`src/rtl/bus_mux_pipe.sv`:
```
// Registered N-to-1 channel mux with a one-entry valid/ready output stage and a scan pointer.
// Optional out-of-range index flag (sel_err) enabled by defining BUS_MUX_PIPE_RANGE_CHK_EN.
module bus_mux_pipe #(
   parameter int WIDTH  = 16,
   parameter int NUM_IN = 16,
   parameter int SEL_W  = 4
) (
   input  logic                    clk,
   input  logic                    rst,
   input  logic [NUM_IN*WIDTH-1:0] in_bus,
   input  logic [SEL_W-1:0]        in_sel,
   input  logic                    scan_en,
   input  logic                    in_valid,
   output logic                    in_ready,
   output logic [WIDTH-1:0]        out_data,
   output logic [SEL_W-1:0]        out_sel,
   output logic                    out_valid,
   input  logic                    out_ready
`ifdef BUS_MUX_PIPE_RANGE_CHK_EN
   ,
   output logic                    sel_err
`endif
);

   localparam int               LP_DEPTH = 1 << SEL_W;
   localparam logic [SEL_W-1:0] LP_LAST  = SEL_W'(NUM_IN - 1);

   typedef enum logic {
      ST_EMPTY = 1'b0,
      ST_FULL  = 1'b1
   } state_t;

   state_t            r_state;
   state_t            w_state_next;
   logic [WIDTH-1:0]  r_data;
   logic [SEL_W-1:0]  r_sel;
   logic [SEL_W-1:0]  r_scan_ptr;
   logic [SEL_W-1:0]  w_idx;
   logic [SEL_W-1:0]  w_ptr_next;
   logic              w_capture;
   logic [WIDTH-1:0]  w_chan [LP_DEPTH];

   // Pad the channel table to the full index range so out-of-range indices read zero.
   generate
      for (genvar gi = 0; gi < LP_DEPTH; gi++) begin : g_chan
         if (gi < NUM_IN) begin : g_live
            assign w_chan[gi] = in_bus[gi*WIDTH +: WIDTH];
         end else begin : g_pad
            assign w_chan[gi] = '0;
         end
      end
   endgenerate

   assign out_valid  = (r_state == ST_FULL);
   assign in_ready   = !out_valid || out_ready;
   assign w_capture  = in_valid && in_ready;
   assign w_idx      = scan_en ? r_scan_ptr : in_sel;
   assign w_ptr_next = (r_scan_ptr == LP_LAST) ? '0 : r_scan_ptr + 1'b1;
   assign out_data   = r_data;
   assign out_sel    = r_sel;

   always_comb begin
      w_state_next = r_state;
      case (r_state)
         ST_EMPTY: if (w_capture) w_state_next = ST_FULL;
         ST_FULL: begin
            if (w_capture)      w_state_next = ST_FULL;
            else if (out_ready) w_state_next = ST_EMPTY;
         end
         default: w_state_next = ST_EMPTY;
      endcase
   end

   always_ff @(posedge clk or posedge rst) begin
      if (rst) begin
         r_state <= ST_EMPTY;
      end else begin
         r_state <= w_state_next;
      end
   end

   always_ff @(posedge clk or posedge rst) begin
      if (rst) begin
         r_data     <= '0;
         r_sel      <= '0;
         r_scan_ptr <= '0;
      end else if (w_capture) begin
         r_data <= w_chan[w_idx];
         r_sel  <= w_idx;
         if (scan_en) r_scan_ptr <= w_ptr_next;
      end
   end

`ifdef BUS_MUX_PIPE_RANGE_CHK_EN
   localparam logic [SEL_W:0] LP_NUM = (SEL_W + 1)'(NUM_IN);

   logic r_err;
   logic w_oob;

   assign w_oob   = ({1'b0, w_idx} >= LP_NUM);
   assign sel_err = r_err;

   always_ff @(posedge clk or posedge rst) begin
      if (rst) begin
         r_err <= 1'b0;
      end else if (w_capture) begin
         r_err <= w_oob;
      end
   end
`endif

endmodule

```
`config.mk`:
```
export PLATFORM = ihp-sg13g2
export DESIGN_NAME = bus_mux_pipe
export DESIGN_NICKNAME = d
export VERILOG_FILES = /design/src/rtl/bus_mux_pipe.sv
export SDC_FILE = /design/constraint.sdc
export NUM_CORES = 1
export LEC_CHECK = 0
export ABC_AREA = 1
export BUFFER_PORTS_ARGS = -buffer_cell sg13g2_buf_2
export CAP_MARGIN = 10
export CORE_MARGIN = 25
export CORE_UTILIZATION = 48
export CTS_BUF_LIST = sg13g2_buf_8
export CTS_CLUSTER_SIZE = 5
export DETAILED_ROUTE_END_ITERATION = 10
export GPL_TIMING_DRIVEN = 0
export MAX_ROUTING_LAYER = Metal4
export PLACE_DENSITY = 0.94
export SLEW_MARGIN = 25
export SYNTH_ARGS = -nofsm -noshare
export SYNTH_HDL_FRONTEND = slang
export SYNTH_SLANG_ARGS = --single-unit
export TNS_END_PERCENT = 100
```
`constraint.sdc`:
```
create_clock -name clk -period 1.3 [get_ports clk]
set_input_delay 0 -clock clk [delete_from_list [all_inputs] [get_ports clk]]
set_output_delay 0 -clock clk [all_outputs]
set_load 0.02 [all_outputs]
```
==> results of run 1 <==
layer usage:
layer,wire length [um],GRT usage (%),vias up
Metal3,14600,21.8,357
Metal2,14800,31.6,2975
Metal5,0,-,-
Metal4,2160,0.536,0
Metal1,-,-,3137
final cells by class:
type	instances	area share, %
Timing Repair Buffer	363	32.2
Buffer	64	8.01
Clock inverter	3	0.145
Inverter	85	4.18
Sequential cell	25	10.9
Clock buffer	5	1.05
Multi-Input combinational cell	552	43.6
layout by cell type (no fill, tap or decap):
cell type / Yosys / routed
nand2b_1: 84 / 84
nor2_1: 6 / 6
xnor2_1: 1 / 1
nand3b_1: 20 / 20
buf_16: 0 / 11
buf_2: 12 / 316
buf_1: 28 / 67
nand3_1: 248 / 248
inv_1: 82 / 85
a21oi_1: 29 / 28
dfrbpq_1: 25 / 24
nand2_2: 4 / 16
nand2_1: 126 / 114
dfrbpq_2: 0 / 1
inv_2: 2 / 2
a21oi_2: 0 / 1
nor2b_1: 1 / 1
o21ai_1: 31 / 31
inv_4: 1 / 1
a21o_1: 1 / 1
xor2_1: 1 / 1
buf_4: 9 / 11
buf_8: 16 / 27
power by group through the flow:
| stage | Clock (mW) | Combinational (mW) | Sequential (mW) |
|---|---|---|---|
| finish | 0.474 | 3.65 | 1.50 |
| global route | 0.505 | 3.93 | 1.52 |
| CTS | 0.480 | 3.51 | 1.50 |
| detailed placement | 0 | 3.06 | 1.51 |
| global placement | 0 | 2.81 | 1.50 |
| floorplan | 0 | 1.77 | 1.62 |
final timing paths:
kind	startpoint	slack, ns	endpoint
hold / removal	in_valid	0.02	out_valid
min in group asynchronous	rst	0.31	out_valid
setup reg to reg	r_scan_ptr[2]	-0.11	out_data[11]
max in group asynchronous	rst	0.84	out_data[13]
setup / recovery	r_scan_ptr[2]	-0.11	out_data[11]
hold reg to reg	out_data[7]	0.29	out_data[7]
stage by stage:
stage          hold WS (ns)  setup slack (ns)  setup TNS [ns]  cell area [sq um]
2_1_floorplan        0.0968             0.261               0               7380
3_5_place_dp          0.172            -0.938          -13.01              10500
6_report             0.0237            -0.111           -1.34              11300
3_3_place_gp          0.169            0.0327               0               9960
5_1_grt              0.0209            -0.201           -2.69              11300
4_1_cts              0.0201           -0.0811          -0.898              11200
cells by family after synthesis:
| group | synth area share [%] |
|---|---|
| simple gates | 58.0 |
| xor+xnor | 0.393 |
| compound gates | 7.55 |
| buf+inv | 17.5 |
| flops | 16.6 |
timing repair:
item	4_1_cts	5_1_grt
hold buffers	0	0
gates resized for setup	87	12
pin swaps	36	17
setup buffers	6	4
setup endpoints to repair	17	19
gates cloned	0	0
registers in the layout (all words and copies together) (netlist names):
signal,count
out_data,16
out_sel,4
r_scan_ptr,4
out_valid,1
worst max-delay path, stage by stage (launching register included):
cell and delay (ns):
dfrbpq_2 0.19, nand2_2 0.07, buf_16 0.09, nand2_2 0.06, buf_8 0.10, buf_16 0.09, buf_16 0.08, buf_16 0.07
buf_2 0.08, nand2b_1 0.05, nand3_1 0.11, nand3_1 0.07, nand3_1 0.07, nand2_1 0.06, nand2_1 0.07, nand2_1 0.04
==> metrics, run 1 <==
outcome complete, but fails checks; violated checks setup timing; sw power 2.16 mW; number of setup violations in the final report 16; net count after synthesis around 1,000; count of boundary I/O pins 287; max capacitance violation total 0; Seq/Total Area, Yosys around 17%; Die Y-Extent 174 um; All-Layer GR Usage 18.3%; kind of path behind the tightest hold check primary input to register; number of distinct library cells after synthesis 20; number of antenna cells inserted 0; Rel. slew slack 85.5%; instance count along the most critical hold path 2; share of the synthesized area in the top cell type 30.5%; detailed-routing iteration count for the pre-antenna-repair pass 5; most numerous cell in the Yosys netlist nand3_1; clock transition at the register clock pins on the worst setup and hold paths after CTS around 0.030 ns; proportion of power drawn by flip-flops and latches 26.7%; maximum number of buffers from clock root to sink 2; Overall Power 5.63 mW; Leak 321 nW; Critical Path RT 1.32 ns; initial antenna violation count 0; critical path class register to register; Post-Route Skew 0.000985 ns; fin crit period 1.41 ns; final setup slack of the worst path -0.111 ns; fraction of layout cells with a size suffix above 1 35.2%; count of standard-cell rows 32; measured slew at the worst slew-check pin between 0.3 and 0.4 ns; maximum fanout along the worst path 8; portion of total power attributed to the clock network 8.4%; DRC violations left 0; TritonCTS Buffers 5; starting density of the core 49.5%; via total after detailed routing 6,469; Yosys warning count 1; maximum number of pins on one net before global-route repair 9; Slew Limit Fails 0; Final Hold Vio Count 0; netlist area before placement ~7400 sq um; HPWL after detailed placement 26,800 um; relative contribution of combinational cells to total power 64.9%; Cell Count, Final, Fillers Out 1,097; Mapped Avg Cell Area about 10 sq um; Setup crit start kind register; top cell type by total area after synthesis nand3_1; die area 30,300 sq um; Syn-to-layout area delta 52.8%; unrepaired setup endpoints after global routing yes; cell area power density approximately 500 nW/um^2; number of nets in the layout 1,361; number of levels in the clock H-tree 2; period utilisation layout 109%; Overflow after GRT 0; total wire length after detailed routing ~32,000 um; data arrival time of the critical path 1.43 ns; fraction of power spent switching nets about two fifths; Finished Core Util roughly 76%; number of max-fanout violations in the final report 0; first-pass GRT wire length roughly 45,000 um; Sequential cell area 1230 sq um; internal power summed over all cells between 3 and 4 mW; tapcell count 0; placer congestion estimate approximately 0.76; clock root buffer buf_8; Port Buffer Count 285; remaining antenna violation count after routing 0; commonest cells in the synthesized netlist 248 x nand3_1, 126 x nand2_1, 84 x nand2b_1; mean routed wirelength per cell 28.8 um; number of global-route vias before repair 6,293; leading cell types by total area after synthesis nand3_1 30%, dfrbpq_1 17%, nand2_1 12%, nand2b_1 10%, inv_1 6.0%; footprint of the multi-input gates 4910 sq um; #FFs+latches synth 25; prevailing post-synth register cell dfrbpq_1; floorplan core area 14,900 sq um; Placed Instances 1,080; chip width between 150 and 200 um; clock latency reported for the late side of the worst-skew pair 0.14 ns; Peak Freq 0.709 GHz; detail-routed via count per cell 5.90; maximum resistive drop on vdd 10,500 uV; number of DRC markers after the initial detailed-route iteration 550; TritonCTS clock tree done; post-synthesis cell count 727; total number of clock tree sinks 25; FILL cells 753; Critical Path End Type register; FF-to-FF path depth 15
Power figures use the tool's default switching activity.
==> inputs of run 2 (changes only) <==
--- a/config.mk
+++ b/config.mk
@@ -9,13 +9,13 @@
 export BUFFER_PORTS_ARGS = -buffer_cell sg13g2_buf_2
 export CAP_MARGIN = 10
 export CORE_MARGIN = 25
-export CORE_UTILIZATION = 48
+export CORE_UTILIZATION = 40
 export CTS_BUF_LIST = sg13g2_buf_8
 export CTS_CLUSTER_SIZE = 5
 export DETAILED_ROUTE_END_ITERATION = 10
 export GPL_TIMING_DRIVEN = 0
 export MAX_ROUTING_LAYER = Metal4
-export PLACE_DENSITY = 0.94
+export PLACE_DENSITY = 0.81
 export SLEW_MARGIN = 25
 export SYNTH_ARGS = -nofsm -noshare
 export SYNTH_HDL_FRONTEND = slang
==> metrics, run 2 (synthesis results as in run 1) <==
Critical Path End Type register; total number of clock tree sinks 25; Critical Path RT 1.32 ns; first-pass GRT wire length about 45,000 um; number of levels in the clock H-tree 2; fin crit period about 1.4 ns; starting density of the core 41.2%; maximum number of buffers from clock root to sink 2; number of nets in the layout 1,365; data arrival time of the critical path 1.40 ns; max capacitance violation total 0; Worst Hold Margin 0.0249 ns; detail-routed via count per cell between 5 and 6; HPWL after detailed placement roughly 27,000 um; WL Metal3 around 15,000 um; TritonCTS clock tree done; commonest cells after routing, fill and taps aside 323 x buf_2, 248 x nand3_1, 101 x nand2_1; clock transition at the register clock pins on the worst setup and hold paths after CTS 0.03 ns; CTS Hold Bufs 0; die area 34,500 sq um; remaining antenna violation count after routing 0; placer congestion estimate 0.787; Critical Path Slowest Stage Cell dfrbpq_2; fin area 11,400 sq um; FILL cells roughly 1,100; wire length on Metal4 ~1300 um; chip width 186 um; Slew Limit Fails 0; Setup crit start kind register; Post-Route Skew 0.000507 ns; kind of path behind the tightest hold check primary input to register; floorplan core area between 15,000 and 20,000 sq um; most frequent standard cell in the layout excluding fill and tap cells buf_2; Syn-to-layout area delta 54.0%; DRC violations left 0; Final Hold Vio Count 0; count of standard-cell rows 35; final setup slack of the worst path -0.0752 ns; ordered list of cells on the worst path nand2_2 -> buf_8 -> nand2_2 -> buf_8 -> buf_16 -> buf_16 -> buf_16 -> buf_1 -> nand2b_1 -> nand3_1 -> nand3_1 -> nand3_1 -> nand2_2 -> nand2_2 -> nand2_1; initial antenna violation count 0; clock root buffer buf_8; worst slack at placement -0.964 ns; Critical Path Max Stage Delay around 0.19 ns; violated checks setup timing; number of global-route vias before repair 6,218; total wire length after detailed routing 31,900 um; Rel. slew slack 88.2%; cell area power density between 400 and 500 nW/um^2; Placed Area 10,500 sq um; period utilisation layout 106%; buffering stage count on the worst path with inverters included 6; Overall Power about 5.7 mW; cell repeated most along the worst path nand2_2; max reg flops 16; detailed-routing iteration count for the pre-antenna-repair pass 5; All-Layer GR Usage 16.5%; number of setup violations in the final report 16; Overflow after GRT 0; Die Y-Extent 186 um; critical path class register to register; Leak 484 nW; Port Buffer Count between 200 and 300; clock latency reported for the late side of the worst-skew pair between 0.1 and 0.15 ns; measured slew at the worst slew-check pin 0.296 ns; Cell Count, Final, Fillers Out between 1,000 and 1,500; length of routed wiring on Metal2 15,500 um; fraction of layout cells with a size suffix above 1 a little under two fifths; maximum fanout along the worst path 8; number of DRC markers after the initial detailed-route iteration roughly 560; tapcell count 0; number of antenna cells inserted 0; Placed Instances 1,080; maximum number of pins on one net before global-route repair 9; TritonCTS Buffers 5; via total after detailed routing about 6,100; outcome complete, but fails checks; unrepaired setup endpoints after global routing yes; mean routed wirelength per cell 29.0 um; count of boundary I/O pins between 200 and 300; critical path's top delay family simple AND/OR/NAND/NOR gates; Peak Freq 0.727 GHz; maximum resistive drop on vdd 14,700 uV; number of max-fanout violations in the final report 0
[run 2: cell types whose count changed in the layout (fill, tap and decap cells not counted), sizes merged]
cell | before | now
buf | 432 | 436
[run 2: final timing paths]
path / start / to / slack [ns] / depth (start not counted)
max: r_scan_ptr[2] / out_data[10] / -0.08 / 15
min reg2reg: r_scan_ptr[3] / r_scan_ptr[3] / 0.28 / 1
min: in_valid / out_valid / 0.02 / 2
min in group asynchronous: rst / out_data[3] / 0.32 / 4
max in group asynchronous: rst / out_data[1] / 0.85 / 4
max reg2reg: r_scan_ptr[2] / out_data[10] / -0.08 / 15
[run 2: final cells by class]
class                   count  area, sq um  area share (%)
plain buffers              64          880            7.74
flip-flops and latches     25         1230            10.8
clock inverters             3         16.3           0.144
multi-input cells         552         4960            43.7
clock buffers               5          118            1.04
repair buffers            367         3690            32.5
inverters                  85          475            4.18
[run 2: stage by stage]
step | TNS, ns | util, %
2_1_floorplan | 0 | -
3_3_place_gp | 0 | 55.6
3_5_place_dp | -13.23 | 58.4
4_1_cts | -0.413 | 61.8
5_1_grt | -2.37 | 63.5
6_report | -0.840 | 63.5
[run 2: worst reg2reg max path: cells and delay by family (launching register included)]
kind	cells	stage delay (ns)
buffers and inverters	6	0.50
flip-flops	1	0.19
AND/OR/NAND/NOR	9	0.58
[run 2: power breakdown]
| group | switching, mW | internal [mW] | total [mW] |
|---|---|---|---|
| clock network | 0.180 | 0.291 | 0.471 |
| registers | 0.0890 | 1.41 | 1.50 |
| logic | 1.91 | 1.78 | 3.69 |
[run 2: timing repair]
item,4_1_cts,5_1_grt
pin swaps,33,27
gates resized for setup,89,38
endpoints found under the setup margin,17,19
setup buffers,6,8
[run 2: routing by layer]
layer | track usage [%] | vias up | share of wire [%]
Metal3 | 19.9 | 197 | 47
Metal4 | 0 | 0 | 4.0
Metal2 | 28.7 | 2803 | 49
Metal5 | - | - | 0
Metal1 | - | 3147 | -
==> inputs of run 3 (changes only) <==
--- a/config.mk
+++ b/config.mk
@@ -10,7 +10,7 @@
 export CAP_MARGIN = 10
 export CORE_MARGIN = 25
 export CORE_UTILIZATION = 40
-export CTS_BUF_LIST = sg13g2_buf_8
+export CTS_BUF_LIST = sg13g2_buf_4 sg13g2_buf_8
 export CTS_CLUSTER_SIZE = 5
 export DETAILED_ROUTE_END_ITERATION = 10
 export GPL_TIMING_DRIVEN = 0
==> metrics, run 3 (synthesis results as in run 1) <==
ordered list of cells on the worst path nand2_2 -> buf_8 -> nand2_2 -> buf_8 -> buf_16 -> buf_16 -> buf_16 -> buf_1 -> nand2b_1 -> nand3_1 -> nand3_1 -> nand3_1 -> nand2_2 -> nand2_2 -> nand2_1; final setup slack of the worst path -0.0796 ns; DRC violations left 0; All-Layer GR Usage ~16%; count of standard-cell rows 35; initial antenna violation count 0; Leak 483 nW; FF-to-FF path depth 15; maximum fanout along the worst path 8; Port Buffer Count 285; floorplan core area between 15,000 and 20,000 sq um; tapcell count 0; instance count along the most critical hold path 3; placer congestion estimate 0.787; HPWL after detailed placement approximately 27,000 um; first-pass GRT wire length 45,400 um; violated checks setup timing; Critical Path Max Stage Delay 0.19 ns; total number of clock tree sinks 25; outcome complete, but fails checks; period utilisation layout 106%; maximum resistive drop on vdd 9500 uV; data arrival time of the critical path 1.46 ns; maximum number of pins on one net before global-route repair 9; critical path class register to register; Overflow after GRT 0; die area 34,500 sq um; most frequent standard cell in the layout excluding fill and tap cells buf_2; number of max-fanout violations in the final report 0; number of setup violations in the final report 16; starting density of the core 41.2%; Rel. slew slack 88.1%; number of antenna cells inserted 0; Critical Path RT about 1.4 ns; commonest cells after routing, fill and taps aside 324 x buf_2, 248 x nand3_1, 102 x nand2_1; Crit path depth 15; worst slack at placement -0.964 ns; TritonCTS Buffers 5; clock transition at the register clock pins on the worst setup and hold paths after CTS approximately 0.05 ns; detail-routed via count per cell 5.56; critical path's top delay family simple AND/OR/NAND/NOR gates; via total after detailed routing between 6,000 and 7,000; cell repeated most along the worst path nand2_2; Finished Core Util 63.4%; number of levels in the clock H-tree 2; total wire length after detailed routing 31,800 um; number of global-route vias before repair 6,219; Setup crit start kind register; cell area power density between 400 and 500 nW/um^2; Die Y-Extent 186 um; buffering stage count on the worst path with inverters included 6; Final Hold Vio Count 0; Syn-to-layout area delta 54.0%; Critical Path Slowest Stage Cell dfrbpq_2; TritonCTS clock tree done; remaining antenna violation count after routing 0; count of boundary I/O pins about 290; Critical Path End Type register; number of DRC markers after the initial detailed-route iteration 539; chip width around 190 um; fin crit period 1.38 ns; Overall Power 5.52 mW; clock root buffer buf_4; unrepaired setup endpoints after global routing yes; Peak Freq around 0.72 GHz; fraction of layout cells with a size suffix above 1 37.2%; max reg flops 16; number of nets in the layout 1,366; measured slew at the worst slew-check pin 0.299 ns; max capacitance violation total 0; Post-Route Skew 0.00211 ns; clock latency reported for the late side of the worst-skew pair 0.19 ns; kind of path behind the tightest hold check primary input to register; Slew Limit Fails 0; maximum number of buffers from clock root to sink 2; mean routed wirelength per cell around 29 um; detailed-routing iteration count for the pre-antenna-repair pass 4
## run 3: changes by cell type in the layout (fill, tap and decap cells not counted), sizes merged
cell         previous run  this run
buf                   436       435
dlygate4sd3             0         2
## run 3: power by group
part           internal, mW  switching, mW
registers              1.40         0.0891
logic                  1.80           1.92
clock network         0.149          0.162
## run 3: cell type report
| class | instances | area (sq um) |
|---|---|---|
| Timing Repair Buffer | 368 | 3710 |
| Inverter | 85 | 475 |
| Sequential cell | 25 | 1230 |
| Buffer | 64 | 902 |
| Multi-Input combinational cell | 552 | 4960 |
| Fill cell | 1079 | 6550 |
| Clock inverter | 3 | 16.3 |
| Clock buffer | 5 | 72.6 |
## run 3: final timing paths
check | startpoint | end | slack, ns
setup / recovery | r_scan_ptr[2] | out_data[10] | -0.08
hold / removal | out_ready | out_valid | 0.04
setup reg to reg | r_scan_ptr[2] | out_data[10] | -0.08
hold reg to reg | r_scan_ptr[3] | r_scan_ptr[3] | 0.28
max in group asynchronous | rst | out_data[1] | 0.90
min in group asynchronous | rst | out_data[3] | 0.27
## run 3: what timing repair did
action	in CTS	in global routing
pin swaps	34	28
cloned	0	0
hold endpoints to repair	2	0
gates resized for setup	91	33
hold buffers	2	0
setup buffers	6	7
endpoints found under the setup margin	17	19
## run 3: routing by layer
metal | GRT usage [%] | wire, um | vias to the layer above
Metal4 | 0 | 1230 | 0
Metal5 | - | 0 | -
Metal1 | - | - | 3150
Metal3 | 19.9 | 15200 | 207
Metal2 | 28.6 | 15400 | 2775
## run 3: metrics by stage
| step | cells | TNS [ns] | area [sq um] | hold WS, ns |
|---|---|---|---|---|
| 2_1_floorplan | 727 | 0 | 7380 | 0.0968 |
| 3_3_place_gp | 1012 | 0 | 9960 | 0.171 |
| 3_5_place_dp | 1080 | -13.23 | 10500 | 0.172 |
| 4_1_cts | 1095 | -0.517 | 11100 | 0.0366 |
| 5_1_grt | 1102 | -2.55 | 11400 | 0.0584 |
| 6_report | 1102 | -0.991 | 11400 | 0.0366 |
## run 3: tightest hold or removal path: stages
cell and delay, ns:
buf_2 0.05, nand2b_1 0.09, nand2b_1 0.06
